[config.mk]
export PLATFORM = asap7
export DESIGN_NAME = dmem_rdback_wrapper
export DESIGN_NICKNAME = d
export VERILOG_FILES = /design/src/rtl/dmem_rdback_wrapper_pkg.sv /design/src/rtl/dmem_rdback_wrapper_rdb_stage.sv /design/src/rtl/dmem_rdback_wrapper.sv
export SDC_FILE = /design/constraint.sdc
export NUM_CORES = 1
export LEC_CHECK = 0
export ABC_AREA = 1
export BUFFER_PORTS_ARGS = -buffer_cell BUFx2_ASAP7_75t_R
export CORE_MARGIN = 1.2
export CORE_UTILIZATION = 49
export CORNER = BC
export CTS_BUF_LIST = BUFx4_ASAP7_75t_R BUFx8_ASAP7_75t_R
export DETAILED_ROUTE_END_ITERATION = 16
export PLACE_DENSITY = 0.67
export SKIP_CTS_REPAIR_TIMING = 1
export SLEW_MARGIN = 10
export SYNTH_ARGS = -nofsm -noshare
export SYNTH_HDL_FRONTEND = slang
export SYNTH_SLANG_ARGS = --single-unit
[constraint.sdc]
# times in ps, capacitances in fF
create_clock -name clk -period 190 [get_ports clk]
set_input_delay 28.5 -clock clk [delete_from_list [all_inputs] [get_ports clk]]
set_output_delay 28.5 -clock clk [all_outputs]
set_load 0.5 [all_outputs]
[src/rtl/dmem_rdback_wrapper_pkg.sv]
// Shared constants and helpers for the data-memory read-back path.
//   DMEM_DATA_W : data RAM word width
//   RF_ADDR_W   : register file index width
//   DELAY_W     : per-load writeback delay field width
//   MAX_DELAY   : largest legal delay (0 = direct, 2 = indirect via sprf)
package dmem_rdback_wrapper_pkg;

    localparam int unsigned DMEM_DATA_W = 16;
    localparam int unsigned RF_ADDR_W   = 5;
    localparam int unsigned DELAY_W     = 2;
    localparam int unsigned MAX_DELAY   = 2;

    // Cycles (ignoring stalls) until an entry sitting in stage `stage` writes back.
    function automatic int cycles_to_retire(input int dly, input int stage);
        return 1 + dly - stage;
    endfunction

    // Cycles (ignoring stalls) from issue to writeback for a new load.
    function automatic int issue_latency(input int dly);
        return 2 + dly;
    endfunction

endpackage

[src/rtl/dmem_rdback_wrapper_rdb_stage.sv]
// One read-back pipeline register {valid, dst, delay, data}.
// Loads its input when adv=1, holds otherwise.
// Ports:
//   clk, reset_b          : clock, async active-low reset
//   adv                   : advance enable (global core enable)
//   in_valid/dst/dly/data : entry from the previous stage
//   out_valid/dst/dly/data: registered entry
module dmem_rdback_wrapper_rdb_stage #(
    parameter int unsigned DATA_W = 16,
    parameter int unsigned RF_AW  = 5,
    parameter int unsigned DLY_W  = 2
) (
    input  logic              clk,
    input  logic              reset_b,
    input  logic              adv,
    input  logic              in_valid,
    input  logic [RF_AW-1:0]  in_dst,
    input  logic [DLY_W-1:0]  in_dly,
    input  logic [DATA_W-1:0] in_data,
    output logic              out_valid,
    output logic [RF_AW-1:0]  out_dst,
    output logic [DLY_W-1:0]  out_dly,
    output logic [DATA_W-1:0] out_data
);

    logic              valid_q;
    logic [RF_AW-1:0]  dst_q;
    logic [DLY_W-1:0]  dly_q;
    logic [DATA_W-1:0] data_q;

    always_ff @(posedge clk or negedge reset_b) begin
        if (!reset_b) begin
            valid_q <= 1'b0;
            dst_q   <= '0;
            dly_q   <= '0;
            data_q  <= '0;
        end else if (adv) begin
            valid_q <= in_valid;
            dst_q   <= in_dst;
            dly_q   <= in_dly;
            data_q  <= in_data;
        end
    end

    assign out_valid = valid_q;
    assign out_dst   = dst_q;
    assign out_dly   = dly_q;
    assign out_data  = data_q;

endmodule

[src/rtl/dmem_rdback_wrapper.sv]
// Data RAM read-back path toward gprf/sprf. Tracks each load issued by the
// decoder, captures the RAM word one cycle after issue, delays it by the
// load's delay field and writes it back on a single port.
// Ports:
//   clk, reset_b          : clock, async active-low reset
//   t_cs                  : global core enable, 0 freezes the pipeline
//   ipt_dec_to_rdb_*      : load issue (active-low strobe, dst register, delay)
//   ipt_dram_to_rdb_data  : RAM read word, valid the cycle after issue
//   opt_rdb_to_rf_*       : writeback strobe, register index, data
//   opt_rdb_hazard        : combinational, an issue now would collide
//   opt_rdb_err           : sticky, a colliding or illegal issue was dropped
module dmem_rdback_wrapper
    import dmem_rdback_wrapper_pkg::*;
#(
    parameter int unsigned DATA_W  = DMEM_DATA_W,
    parameter int unsigned RF_AW   = RF_ADDR_W,
    parameter int unsigned DLY_W   = DELAY_W,
    parameter int unsigned MAX_DLY = MAX_DELAY
) (
    input  logic              clk,
    input  logic              reset_b,
    input  logic              t_cs,
    input  logic              ipt_dec_to_rdb_en_b,
    input  logic [RF_AW-1:0]  ipt_dec_to_rdb_dst,
    input  logic [DLY_W-1:0]  ipt_dec_to_rdb_delay,
    input  logic [DATA_W-1:0] ipt_dram_to_rdb_data,
    output logic              opt_rdb_to_rf_we,
    output logic [RF_AW-1:0]  opt_rdb_to_rf_addr,
    output logic [DATA_W-1:0] opt_rdb_to_rf_data,
    output logic              opt_rdb_hazard,
    output logic              opt_rdb_err
);

    // S0 plus S1..S(MAX_DLY+1)
    localparam int NS = int'(MAX_DLY) + 2;

    logic              s0_valid_q;
    logic [RF_AW-1:0]  s0_dst_q;
    logic [DLY_W-1:0]  s0_dly_q;
    logic [DATA_W-1:0] skid_q;
    logic              cap_done_q;
    logic              err_q;

    logic [NS-1:0]     st_valid;
    logic [RF_AW-1:0]  st_dst  [NS];
    logic [DLY_W-1:0]  st_dly  [NS];
    logic [DATA_W-1:0] st_data [NS];
    logic [NS-1:0]     retire;

    logic issue, dly_ok, accept, drop, hazard;

    assign issue  = !ipt_dec_to_rdb_en_b;
    assign dly_ok = 32'(ipt_dec_to_rdb_delay) <= MAX_DLY;
    assign accept = t_cs && issue && !hazard && dly_ok;
    assign drop   = t_cs && issue && (hazard || !dly_ok);

    // A new load collides when it would retire in the same cycle as an in-flight one.
    always_comb begin
        hazard = 1'b0;
        if (issue) begin
            for (int k = 0; k < NS; k++) begin
                if (st_valid[k] &&
                    cycles_to_retire(int'(st_dly[k]), k) ==
                    issue_latency(int'(ipt_dec_to_rdb_delay))) begin
                    hazard = 1'b1;
                end
            end
        end
    end

    always_ff @(posedge clk or negedge reset_b) begin
        if (!reset_b) begin
            s0_valid_q <= 1'b0;
            s0_dst_q   <= '0;
            s0_dly_q   <= '0;
            skid_q     <= '0;
            cap_done_q <= 1'b0;
            err_q      <= 1'b0;
        end else begin
            // RAM word is only present in the first cycle S0 holds the entry, so it is
            // captured regardless of t_cs and then held until the entry advances.
            if (s0_valid_q && !cap_done_q) begin
                skid_q <= ipt_dram_to_rdb_data;
            end
            if (t_cs) begin
                s0_valid_q <= accept;
                cap_done_q <= 1'b0;
                if (accept) begin
                    s0_dst_q <= ipt_dec_to_rdb_dst;
                    s0_dly_q <= ipt_dec_to_rdb_delay;
                end
            end else if (s0_valid_q) begin
                cap_done_q <= 1'b1;
            end
            if (drop) begin
                err_q <= 1'b1;
            end
        end
    end

    assign st_valid[0] = s0_valid_q;
    assign st_dst[0]   = s0_dst_q;
    assign st_dly[0]   = s0_dly_q;
    assign st_data[0]  = cap_done_q ? skid_q : ipt_dram_to_rdb_data;
    assign retire[0]   = 1'b0;

    for (genvar k = 1; k < NS; k++) begin : g_stage
        // Stage k holds entries that retire here when delay == k-1.
        assign retire[k] = st_valid[k] && (st_dly[k] == DLY_W'(k - 1));

        dmem_rdback_wrapper_rdb_stage #(
            .DATA_W (DATA_W),
            .RF_AW  (RF_AW),
            .DLY_W  (DLY_W)
        ) u_stage (
            .clk       (clk),
            .reset_b   (reset_b),
            .adv       (t_cs),
            .in_valid  (st_valid[k-1] && !retire[k-1]),
            .in_dst    (st_dst[k-1]),
            .in_dly    (st_dly[k-1]),
            .in_data   (st_data[k-1]),
            .out_valid (st_valid[k]),
            .out_dst   (st_dst[k]),
            .out_dly   (st_dly[k]),
            .out_data  (st_data[k])
        );
    end

    always_comb begin
        opt_rdb_to_rf_we   = 1'b0;
        opt_rdb_to_rf_addr = '0;
        opt_rdb_to_rf_data = '0;
        for (int k = 1; k < NS; k++) begin
            if (t_cs && retire[k]) begin
                opt_rdb_to_rf_we   = 1'b1;
                opt_rdb_to_rf_addr = st_dst[k];
                opt_rdb_to_rf_data = st_data[k];
            end
        end
    end

    assign opt_rdb_hazard = hazard;
    assign opt_rdb_err    = err_q;

endmodule

Word level (Yosys, flattened, before mapping)
Index checks and enable logic that the tools add are counted.
- $add $sub $neg: 8
- order comparisons: 1
- equality and inequality tests: 6
- muxes and demuxes: 17
- reductions and logical operators: 27
- operators with widths (kind ; count):
    16-bit 2-to-1 mux ; 4
    4-bit by 32-bit == test with 1-bit output ; 1
    1-bit logical AND ; 17
    5-bit 2-to-1 mux ; 3
    1-bit by 2-bit adder with 3-bit output, first input constant ; 4
    4-bit == test ; 3
    1-bit 2-to-1 mux ; 10
    3-bit by 2-bit subtractor with 4-bit output, second input constant ; 2
    1-bit logical NOT ; 6
    3-bit by 1-bit subtractor with 4-bit output, second input constant ; 1
    2-bit by 2-bit adder with 3-bit output, first input constant ; 1
    2-bit by 1-bit == test with 1-bit output, second input constant ; 1
    2-bit == test, second input constant ; 1
    2-bit <= comparator, second input constant ; 1
    2-bit logical NOT ; 1
    2-bit AND reduction ; 1
    2-bit nonzero test ; 1
    1-bit logical OR ; 1
- flip-flop bits (word level): 98
- input bits: 27
- output and inout bits: 24

Longest topological paths before layout
Gate-level depths: netlist (run 1).
- word-level depth: 12
- mapped depth: 9
- depth with buffers taken out: 9

Modules after synthesis
A second synthesis (run 1) with hierarchy kept.
- cell total of the unflattened synthesis: 565
- area, all modules: 80.773 sq um
- modules (own cells, without submodules) (module ; times used ; cells each ; area each (sq um) ; seq. area each (sq um)):
    dmem_rdback_wrapper_rdb_stage ; 3 ; 102 ; 16.169 ; 9.098
    dmem_rdback_wrapper ; 1 ; 259 ; 32.266 ; 9.856

Worst setup path after synthesis (run 1)
No wires, ideal clock.
- kind: reg-to-output
- start: reg g_stage[1].u_stage.dly_q[0]
- end: out opt_rdb_to_rf_addr[1]
- data arrival time: 150.7 ps
- data required time: 161.5 ps
- path slack: 10.8 ps
- cell stages (with the launch flop): 7
- path through: DFFASRHQNx1 > AND2x2 > INVx1 > NOR2x1 > AND2x4 > BUFx3 > AO22x2
- longest elaborated chain between the ends: 6
- ends and longest elaborated chain (item ; RTL line ; RTL):
    start: declaration ; dmem_rdback_wrapper_rdb_stage.sv:28 ; logic [DLY_W-1:0] dly_q;
    start signal: assignment ; dmem_rdback_wrapper_rdb_stage.sv:40 ; dly_q <= in_dly;
    2-bit logical NOT ; dmem_rdback_wrapper.sv:109 ; assign retire[k] = st_valid[k] && (st_dly[k] == DLY_W'(k - 1));
    1-bit logical AND ; dmem_rdback_wrapper.sv:109 ;
    1-bit logical AND ; dmem_rdback_wrapper.sv:135 ; if (t_cs && retire[k]) begin
    5-bit 2-to-1 mux (3 in a row) ; dmem_rdback_wrapper.sv:135 ;
    end: declaration ; dmem_rdback_wrapper.sv:28 ; output logic [RF_AW-1:0] opt_rdb_to_rf_addr,
Every way passes these cells.

Worst setup path in the final report (run 1)
- start: reg g_stage[3].u_stage.valid_q
- end: out opt_rdb_to_rf_addr[2]
- longest elaborated chain between the ends: 3
- ends and longest elaborated chain (item ; RTL line ; RTL):
    start: declaration ; dmem_rdback_wrapper_rdb_stage.sv:26 ; logic valid_q;
    start signal: assignment ; dmem_rdback_wrapper_rdb_stage.sv:38 ; valid_q <= in_valid;
    1-bit logical AND ; dmem_rdback_wrapper.sv:109 ;
    1-bit logical AND ; dmem_rdback_wrapper.sv:135 ;
    5-bit 2-to-1 mux ; dmem_rdback_wrapper.sv:135 ;
Every way passes these cells.

==> results of run 1 <==
state kept, by name, summed over array words and instances (netlist names), 2 cells and up:
signal and cells:
s0_dst_q 5, g_stage.u_stage.out_data 48, g_stage.u_stage.out_valid 3, g_stage.u_stage.out_dly 6, g_stage.u_stage.out_dst 15, skid_q 16
s0_dly_q 2
critical path, delay by kind of cell (launching register included):
kind	cells	cell delay, ps
buf+inv	4	49
simple gates	3	47
flops	1	47
compound gates	1	20
per-stage QoR:
step	utilization	TNS [ps]	std cells	hold WS (ps)	total power (W)
global placement	0.572	0	749	37.6	0.00146
detailed placement	0.572	-1.28	749	37.8	0.00147
global route	0.599	-1401	793	0.503	0.00194
floorplan	-	0	617	11.6	0.00136
CTS	0.582	-1197	764	-16.7	0.00187
finish	0.599	-1147	793	3.06	0.00188
final timing paths:
check,endpoint,slack (ps)
max reg2reg,s0_dst_q[2],0.04
max,opt_rdb_to_rf_addr[2],-54
min in group asynchronous,opt_rdb_err,12
min,g_stage[2].u_stage.out_dly[0],3
min reg2reg,s0_dst_q[4],46
max in group asynchronous,skid_q[12],155
kinds of logic after synthesis:
family,Yosys count
buffers and inverters,102
other,1
and+or+nand+nor,139
AOI/OAI and AO/OA,178
xor gates and xnor gates,2
DFF,98
cell type report:
cell class | count | share of cell area
Tap cell | 90 | 0.0294
Clock inverter | 3 | 0.00229
Inverter | 68 | 0.0347
Clock buffer | 12 | 0.0137
Tie cell | 98 | 0.0481
Timing Repair Buffer | 104 | 0.0986
Sequential cell | 98 | 0.417
Multi-Input combinational cell | 320 | 0.357
cell usage in the layout (no fill, tap or decap), drive strengths merged:
| cell type | count |
|---|---|
| AND3 | 1 |
| NOR2 | 87 |
| XNOR2 | 1 |
| TIEHI | 98 |
| OAI22 | 2 |
| XOR2 | 1 |
| OAI21 | 26 |
| AOI21 | 4 |
| AO22 | 21 |
| NOR3 | 1 |
| INV | 71 |
| NAND3 | 8 |
| BUF | 116 |
| DFFASRHQN | 98 |
| OA21 | 32 |
| AND2 | 6 |
| OR2 | 1 |
| AO21 | 93 |
| NAND2 | 36 |
routing by layer:
metal,global-route usage,up-vias
M5,0.0279,0
M3,0.139,235
M7,0,-
M2,0.185,2811
M6,0,0
M4,0.0188,52
M1,-,1929
power breakdown:
group          leakage (nW)  internal (W)  total (W)  switching (W)
clock                  1.04      0.000158   0.000404       0.000247
combinational          27.8      0.000276   0.000557       0.000281
sequential             11.4      0.000819   0.000920       0.000101
==> impl_metrics.env, run 1 <==
export IMPL_cts_root_buf="BUFx4"
export IMPL_fin_nets=726
export IMPL_finalWirelength_microns=1330
export IMPL_synthXorXnorAreaFrac=0.00449
export IMPL_worst_pin_slew_ps=200
export IMPL_max_cap_violations=0
export IMPL_cpMostUsedCell="INVx2"
export IMPL_required_ps=162
export IMPL_ys_ff_latch=98
export IMPL_async_reset_ff_frac=1.00
export IMPL_rsz0062_at_grt="yes"
export IMPL_dpl_cell_area_sq_um=85.2
export IMPL_worstSetupStartpointType="flop"
export IMPL_top_layer="M5"
export IMPL_clk_latency_ps=48
export IMPL_syn_area_sq_um=74.7
export IMPL_synth_area_leaders="DFFASRHQNx1, AO21x1, NOR2x1, OA21x2, OAI21x1"
export IMPL_dp_hpwl_microns=902
export IMPL_end_kind="output port"
export IMPL_n_fill_cell=802
export IMPL_ys_flop_type="DFFASRHQNx1"
export IMPL_htree_levels=3
export IMPL_portBuffers=50
export IMPL_final_cell_area_sq_um=89.2
export IMPL_grtUsageTotal=0.0752
export IMPL_start_util=0.502
export IMPL_avgSynthCellArea_sq_um=0.144
export IMPL_slowest_stage="DFFASRHQNx1"
export IMPL_cts_buffers=9
export IMPL_place_ws_ps=-0.693
export IMPL_grt_pass1_wl_microns=2120
export IMPL_finalCritPeriodShare=1.28
export IMPL_hold_class="input pin to flop"
export IMPL_synthSimpleGateAreaFrac=0.179
export IMPL_cellLeakagePower_nw=40.3
export IMPL_yosysMostFrequentCell="DFFASRHQNx1"
export IMPL_area_delta_synth_final_pct=19.3
export IMPL_hold_viol_final=0
export IMPL_synth_commonest_cells="DFFASRHQNx1, AO21x1, NOR2x1"
export IMPL_drc=0
export IMPL_max_stage_delay_ps=47
export IMPL_num_vias=5027
export IMPL_synth_comb_area_leader="compound AO/OA/AOI/OAI gates"
export IMPL_worst_slack_ps=-54.0
export IMPL_wl_m3_microns=615
export IMPL_setup_violations=23
export IMPL_worstReg2RegStart="g_stage[1].u_stage.out_dly[0]"
export IMPL_crit_start="g_stage[3].u_stage.out_valid"
export IMPL_grt_pass1_vias=4612
export IMPL_crit_arrival_ps=216
export IMPL_fin_skew_ps=2.92
export IMPL_synth_cell_types=28
export IMPL_drive_above_1_share=0.248
export IMPL_path_clk_slew_ps=19
export IMPL_die_area_sq_um=218
export IMPL_violations="negative setup slack"
export IMPL_fp_row_count=45
export IMPL_timing_slew_headroom=0.377
export IMPL_yosysTopAreaCell="DFFASRHQNx1"
export IMPL_ys_warn_count=1
export IMPL_drtIter0Drc=131
export IMPL_via_per_inst=6.34
export IMPL_seq_area_sq_um=37.1
export IMPL_outcome="complete, but fails checks"
export IMPL_final_max_slew_viol_count=0
export IMPL_wl_m4_microns=109
export IMPL_core_area_sq_um=149
export IMPL_wire_per_inst_microns=1.68
export IMPL_hp_start="t_cs"
export IMPL_drtPass1Iterations=3
export IMPL_synthCells=520
export IMPL_power_density_nw_per_um2=21100
export IMPL_grt_ovfl_total=0
export IMPL_multiInputGateArea_sq_um=31.8
export IMPL_path_max_fanout=12
export IMPL_die_w_microns=14.7
export IMPL_diodes=0
export IMPL_pin_count=51
export IMPL_max_freq_ghz=4.10
export IMPL_min_period_ps=244
export IMPL_dieHeight_microns=14.7
export IMPL_synthAdderAreaFrac=0
export IMPL_cts_tree="done"
export IMPL_ys_seq_area_frac=0.497
export IMPL_ant_nets=0
export IMPL_worstHoldPathCells=3
export IMPL_path_cells="NOR2x1, NAND2x2, INVx2, NOR2x2, INVx2, BUFx6f, AO22x1, BUFx2"
export IMPL_grt_max_degree=80
export IMPL_yosysTopAreaCellShare=0.497
export IMPL_ff2ff_path_depth=9
export IMPL_gp_congestion=0.544
export IMPL_numClockSinks=98
export IMPL_criticalPathCategory="flop to output port"
export IMPL_synth_compound_area_frac=0.240
export IMPL_wl_m2_microns=563
export IMPL_clockBufferDepth=2
export IMPL_ir_drop_uv=4800
(Power assumes the default switching activity.)
==> run 2: changes to the inputs <==
--- a/config.mk
+++ b/config.mk
@@ -12,7 +12,7 @@
 export CORNER = BC
 export CTS_BUF_LIST = BUFx4_ASAP7_75t_R BUFx8_ASAP7_75t_R
 export DETAILED_ROUTE_END_ITERATION = 16
-export PLACE_DENSITY = 0.67
+export PLACE_DENSITY = 0.65
 export SKIP_CTS_REPAIR_TIMING = 1
 export SLEW_MARGIN = 10
 export SYNTH_ARGS = -nofsm -noshare
==> impl_metrics.env, run 2 (synthesized netlist as in run 1, its figures left out) <==
export IMPL_outcome="complete, but fails checks"
export IMPL_violations="negative setup slack"
export IMPL_wl_m2_microns=559
export IMPL_grtUsageTotal=0.0773
export IMPL_cts_root_buf="BUFx4"
export IMPL_placed_cells=748
export IMPL_htree_levels=3
export IMPL_reg2reg_setup_slack_ps=1
export IMPL_die_w_microns=14.7
export IMPL_portBuffers=50
export IMPL_setup_violations=23
export IMPL_cellLeakagePower_nw=39.7
export IMPL_grt_max_degree=84
export IMPL_rsz0062_at_grt="yes"
export IMPL_final_cell_mix="DFFASRHQNx1, TIEHIx1, AO21x1"
export IMPL_power_density_nw_per_um2=21400
export IMPL_criticalPathCategory="flop to output port"
export IMPL_hp_start="t_cs"
export IMPL_required_ps=162
export IMPL_max_freq_ghz=4.12
export IMPL_cts_buffers=9
export IMPL_wire_per_inst_microns=1.67
export IMPL_hold_class="input pin to flop"
export IMPL_area_delta_synth_final_pct=19.3
export IMPL_dieHeight_microns=14.7
export IMPL_drc=0
export IMPL_grt_pass1_vias=4552
export IMPL_num_vias=4994
export IMPL_worst_slack_ps=-52.9
export IMPL_pin_count=51
export IMPL_ff2ff_path_depth=9
export IMPL_hold_viol_final=0
export IMPL_drive_above_1_share=0.248
export IMPL_finalCritPeriodShare=1.28
export IMPL_diodes=0
export IMPL_crit_arrival_ps=214
export IMPL_core_area_sq_um=149
export IMPL_via_per_inst=6.28
export IMPL_finalWirelength_microns=1330
export IMPL_gp_congestion=0.543
export IMPL_place_ws_ps=-0.997
export IMPL_clk_latency_ps=49
export IMPL_dp_hpwl_microns=928
export IMPL_final_cell_area_sq_um=89.1
export IMPL_timing_slew_headroom=0.518
export IMPL_path_clk_slew_ps=20
export IMPL_worstSetupStartpointType="flop"
export IMPL_largest_register_ffs=48
export IMPL_n_fill_cell=833
export IMPL_fin_skew_ps=3.03
export IMPL_wl_m4_microns=111
export IMPL_grt_ovfl_total=0
export IMPL_worst_pin_slew_ps=154
export IMPL_ir_drop_uv=5290
export IMPL_cts_tree="done"
export IMPL_top_layer="M5"
export IMPL_min_period_ps=243
export IMPL_final_max_slew_viol_count=0
export IMPL_die_area_sq_um=218
export IMPL_path_max_fanout=21
export IMPL_numClockSinks=98
export IMPL_grt_pass1_wl_microns=2160
export IMPL_max_cap_violations=0
export IMPL_drtPass1Iterations=4
export IMPL_end_kind="output port"
export IMPL_drtIter0Drc=132
export IMPL_fin_nets=727
export IMPL_final_instance_count_excl_fill=795
export IMPL_min_to="g_stage[3].u_stage.out_valid"
export IMPL_fp_row_count=45
export IMPL_dpl_cell_area_sq_um=85.0
export IMPL_worstHoldPathCells=3
export IMPL_worstReg2RegStart="g_stage[1].u_stage.out_dly[0]"
export IMPL_ant_nets=0
export IMPL_wl_m3_microns=619
export IMPL_clockBufferDepth=2
export IMPL_r2r_end="s0_dst_q[2]"
export IMPL_start_util=0.502
## run 2: changes by cell type in the layout (fill, tap and decap cells not counted), sizes merged
| cell | previous run | this run |
|---|---|---|
| BUF | 116 | 118 |
| AND2 | 6 | 5 |
| INV | 71 | 72 |
## run 2: how the worst max path moves through the flow
stage,start,end,depth (start not counted)
CTS,g_stage[3].u_stage.out_valid,opt_rdb_to_rf_data[2],8
floorplan,g_stage[1].u_stage.out_dly[0],opt_rdb_to_rf_addr[1],6
finish,g_stage[3].u_stage.out_valid,opt_rdb_to_rf_addr[3],7
detailed placement,g_stage[3].u_stage.out_valid,opt_rdb_to_rf_data[2],8
global placement,g_stage[3].u_stage.out_dly[1],opt_rdb_to_rf_addr[4],8
global route,g_stage[3].u_stage.out_dly[0],opt_rdb_to_rf_data[7],7
## run 2: routing by layer
layer	vias up	track usage
M1	1932	-
M2	2792	0.192
M3	228	0.142
M4	42	0.0218
M5	0	0.0256
M6	0	0
M7	-	0
## run 2: critical path: stages (launching register included)
cell and delay, ps:
DFFASRHQNx1 47, NOR2x1 16, NAND2x2 12, BUFx6f 21, AND3x1 18, AO21x1 15
AO21x1 16, BUFx2 13
## run 2: cell type report
type,instances,area (sq um),share of cell area
Clock buffer,12,1.30,0.0146
Clock inverter,4,0.321,0.00360
Inverter,68,3.09,0.0347
Multi-Input combinational cell,319,31.7,0.356
Sequential cell,98,37.1,0.417
Tap cell,90,2.62,0.0294
Tie cell,98,4.29,0.0481
Timing Repair Buffer,106,8.63,0.0968
## run 2: per-stage QoR
| step | total power [W] | util | TNS [ps] | hold slack (ps) |
|---|---|---|---|---|
| global placement | 0.00146 | 0.571 | -0.645 | 40.9 |
| CTS | 0.00190 | 0.582 | -1229 | -13.1 |
| floorplan | 0.00136 | - | 0 | 11.6 |
| finish | 0.00191 | 0.598 | -1104 | 2.31 |
| detailed placement | 0.00147 | 0.571 | -3.54 | 42.0 |
| global route | 0.00198 | 0.598 | -1320 | -0.0915 |
## run 2: power breakdown
group	total, W	internal (W)	switching (W)	leakage (nW)
clock	0.000435	0.000174	0.000262	1.22
combinational	0.000555	0.000273	0.000282	27.1
sequential	0.000918	0.000818	0.0000996	11.4
==> run 3: changes to the inputs <==
--- a/config.mk
+++ b/config.mk
@@ -12,6 +12,7 @@
 export CORNER = BC
 export CTS_BUF_LIST = BUFx4_ASAP7_75t_R BUFx8_ASAP7_75t_R
 export DETAILED_ROUTE_END_ITERATION = 16
+export GPL_TIMING_DRIVEN = 0
 export PLACE_DENSITY = 0.65
 export SKIP_CTS_REPAIR_TIMING = 1
 export SLEW_MARGIN = 10
==> impl_metrics.env, run 3 (synthesized netlist as in run 1, its figures left out) <==
export IMPL_outcome="complete, but fails checks"
export IMPL_violations="negative setup slack"
export IMPL_end_kind="output port"
export IMPL_ant_nets=0
export IMPL_wire_per_inst_microns=1.79
export IMPL_htree_levels=3
export IMPL_power_w=0.00191
export IMPL_drtPass1Iterations=3
export IMPL_fin_util=0.609
export IMPL_rsz0062_at_grt="yes"
export IMPL_cellLeakagePower_nw=41.1
export IMPL_min_period_ps=249
export IMPL_required_ps=162
export IMPL_timing_slew_headroom=0.594
export IMPL_cts_buffers=9
export IMPL_hold_class="input pin to flop"
export IMPL_max_cap_violations=0
export IMPL_fin_nets=742
export IMPL_via_per_inst=6.38
export IMPL_cts_tree="done"
export IMPL_fp_row_count=45
export IMPL_finalWirelength_microns=1450
export IMPL_grt_max_degree=51
export IMPL_finalCritPeriodShare=1.31
export IMPL_die_area_sq_um=218
export IMPL_worst_slack_ps=-58.7
export IMPL_seq_area_sq_um=37.1
export IMPL_worstSetupStartpointType="flop"
export IMPL_path_max_fanout=10
export IMPL_fin_skew_ps=3.90
export IMPL_max_freq_ghz=4.02
export IMPL_whs_ps=2.53
export IMPL_setup_violations=27
export IMPL_hold_viol_final=0
export IMPL_numClockSinks=98
export IMPL_grtUsageTotal=0.0836
export IMPL_clockBufferDepth=2
export IMPL_drive_above_1_share=0.274
export IMPL_multiInputGateArea_sq_um=32.0
export IMPL_dieHeight_microns=14.7
export IMPL_final_cell_area_sq_um=90.8
export IMPL_gp_congestion=0.541
export IMPL_wl_m4_microns=95
export IMPL_worst_pin_slew_ps=130
export IMPL_start_util=0.502
export IMPL_dpl_cell_area_sq_um=85.4
export IMPL_grt_ovfl_total=0
export IMPL_pin_count=51
export IMPL_final_cell_mix="DFFASRHQNx1, TIEHIx1, AO21x1"
export IMPL_grt_pass1_vias=4806
export IMPL_dp_hpwl_microns=1040
export IMPL_wl_m3_microns=707
export IMPL_drtIter0Drc=104
export IMPL_path_clk_slew_ps=24
export IMPL_diodes=0
export IMPL_final_max_slew_viol_count=0
export IMPL_num_vias=5167
export IMPL_core_area_sq_um=149
export IMPL_area_delta_synth_final_pct=21.5
export IMPL_portBuffers=47
export IMPL_n_fill_cell=827
export IMPL_drc=0
export IMPL_die_w_microns=14.7
export IMPL_power_density_nw_per_um2=21100
export IMPL_ir_drop_uv=5570
export IMPL_cts_root_buf="BUFx4"
export IMPL_wl_m2_microns=606
export IMPL_criticalPathCategory="flop to output port"
export IMPL_crit_arrival_ps=220
export IMPL_grt_pass1_wl_microns=2320
export IMPL_largest_register_ffs=48
export IMPL_clk_latency_ps=51
==> run 3: layout make-up <==
class,instances,share of cell area
sequential,98,0.409
tap,90,0.0289
inverter,68,0.0342
tie,98,0.0472
clock buffer,10,0.0120
clock inverter,6,0.00530
timing repair buffer,86,0.0766
multi-input combinational,320,0.352
buffer,34,0.0339
==> run 3: routing by layer <==
metal  part of all wire  track usage  vias up
M4                0.065       0.0190       39
M7                    0            0        -
M2                 0.42        0.200     2933
M3                 0.49        0.165      232
M6                    0            0        0
M5                0.029       0.0249        0
M1                    -            -     1963
==> run 3: power breakdown <==
group | total (W) | switching (W) | internal [W]
Clock | 0.000427 | 0.000272 | 0.000156
Sequential | 0.000921 | 0.000102 | 0.000819
Combinational | 0.000566 | 0.000288 | 0.000278
==> run 3: per-stage QoR <==
step | TNS (ps) | worst slack [ps] | instances
floorplan | 0 | 10.8 | 617
global placement | -253 | -14.4 | 754
detailed placement | -270 | -15.1 | 755
CTS | -1521 | -71.7 | 771
global route | -1504 | -67.0 | 810
finish | -1263 | -58.7 | 810
==> run 3: path summary, 6_finish.rpt <==
check / from / endpoint / slack [ps] / cells past startpoint
setup reg to reg: g_stage[1].u_stage.out_dly[0] / s0_valid_q / -7 / 9
max in group asynchronous: reset_b / g_stage[3].u_stage.out_data[15] / 105 / 3
min in group asynchronous: reset_b / g_stage[2].u_stage.out_dst[1] / 4 / 2
setup / recovery: g_stage[2].u_stage.out_dly[1] / opt_rdb_to_rf_data[2] / -59 / 8
hold / removal: ipt_dram_to_rdb_data[13] / skid_q[13] / 3 / 3
hold reg to reg: g_stage[2].u_stage.out_valid / g_stage[2].u_stage.out_valid / 44 / 1
==> run 3: critical path, stage by stage, from the launching register on <==
cell	delay [ps]
DFFASRHQNx1	50
INVx2	12
NOR2x1	11
AND2x2	21
NOR2x2	11
AND2x4	17
BUFx6f	14
AO22x1	19
BUFx2	14
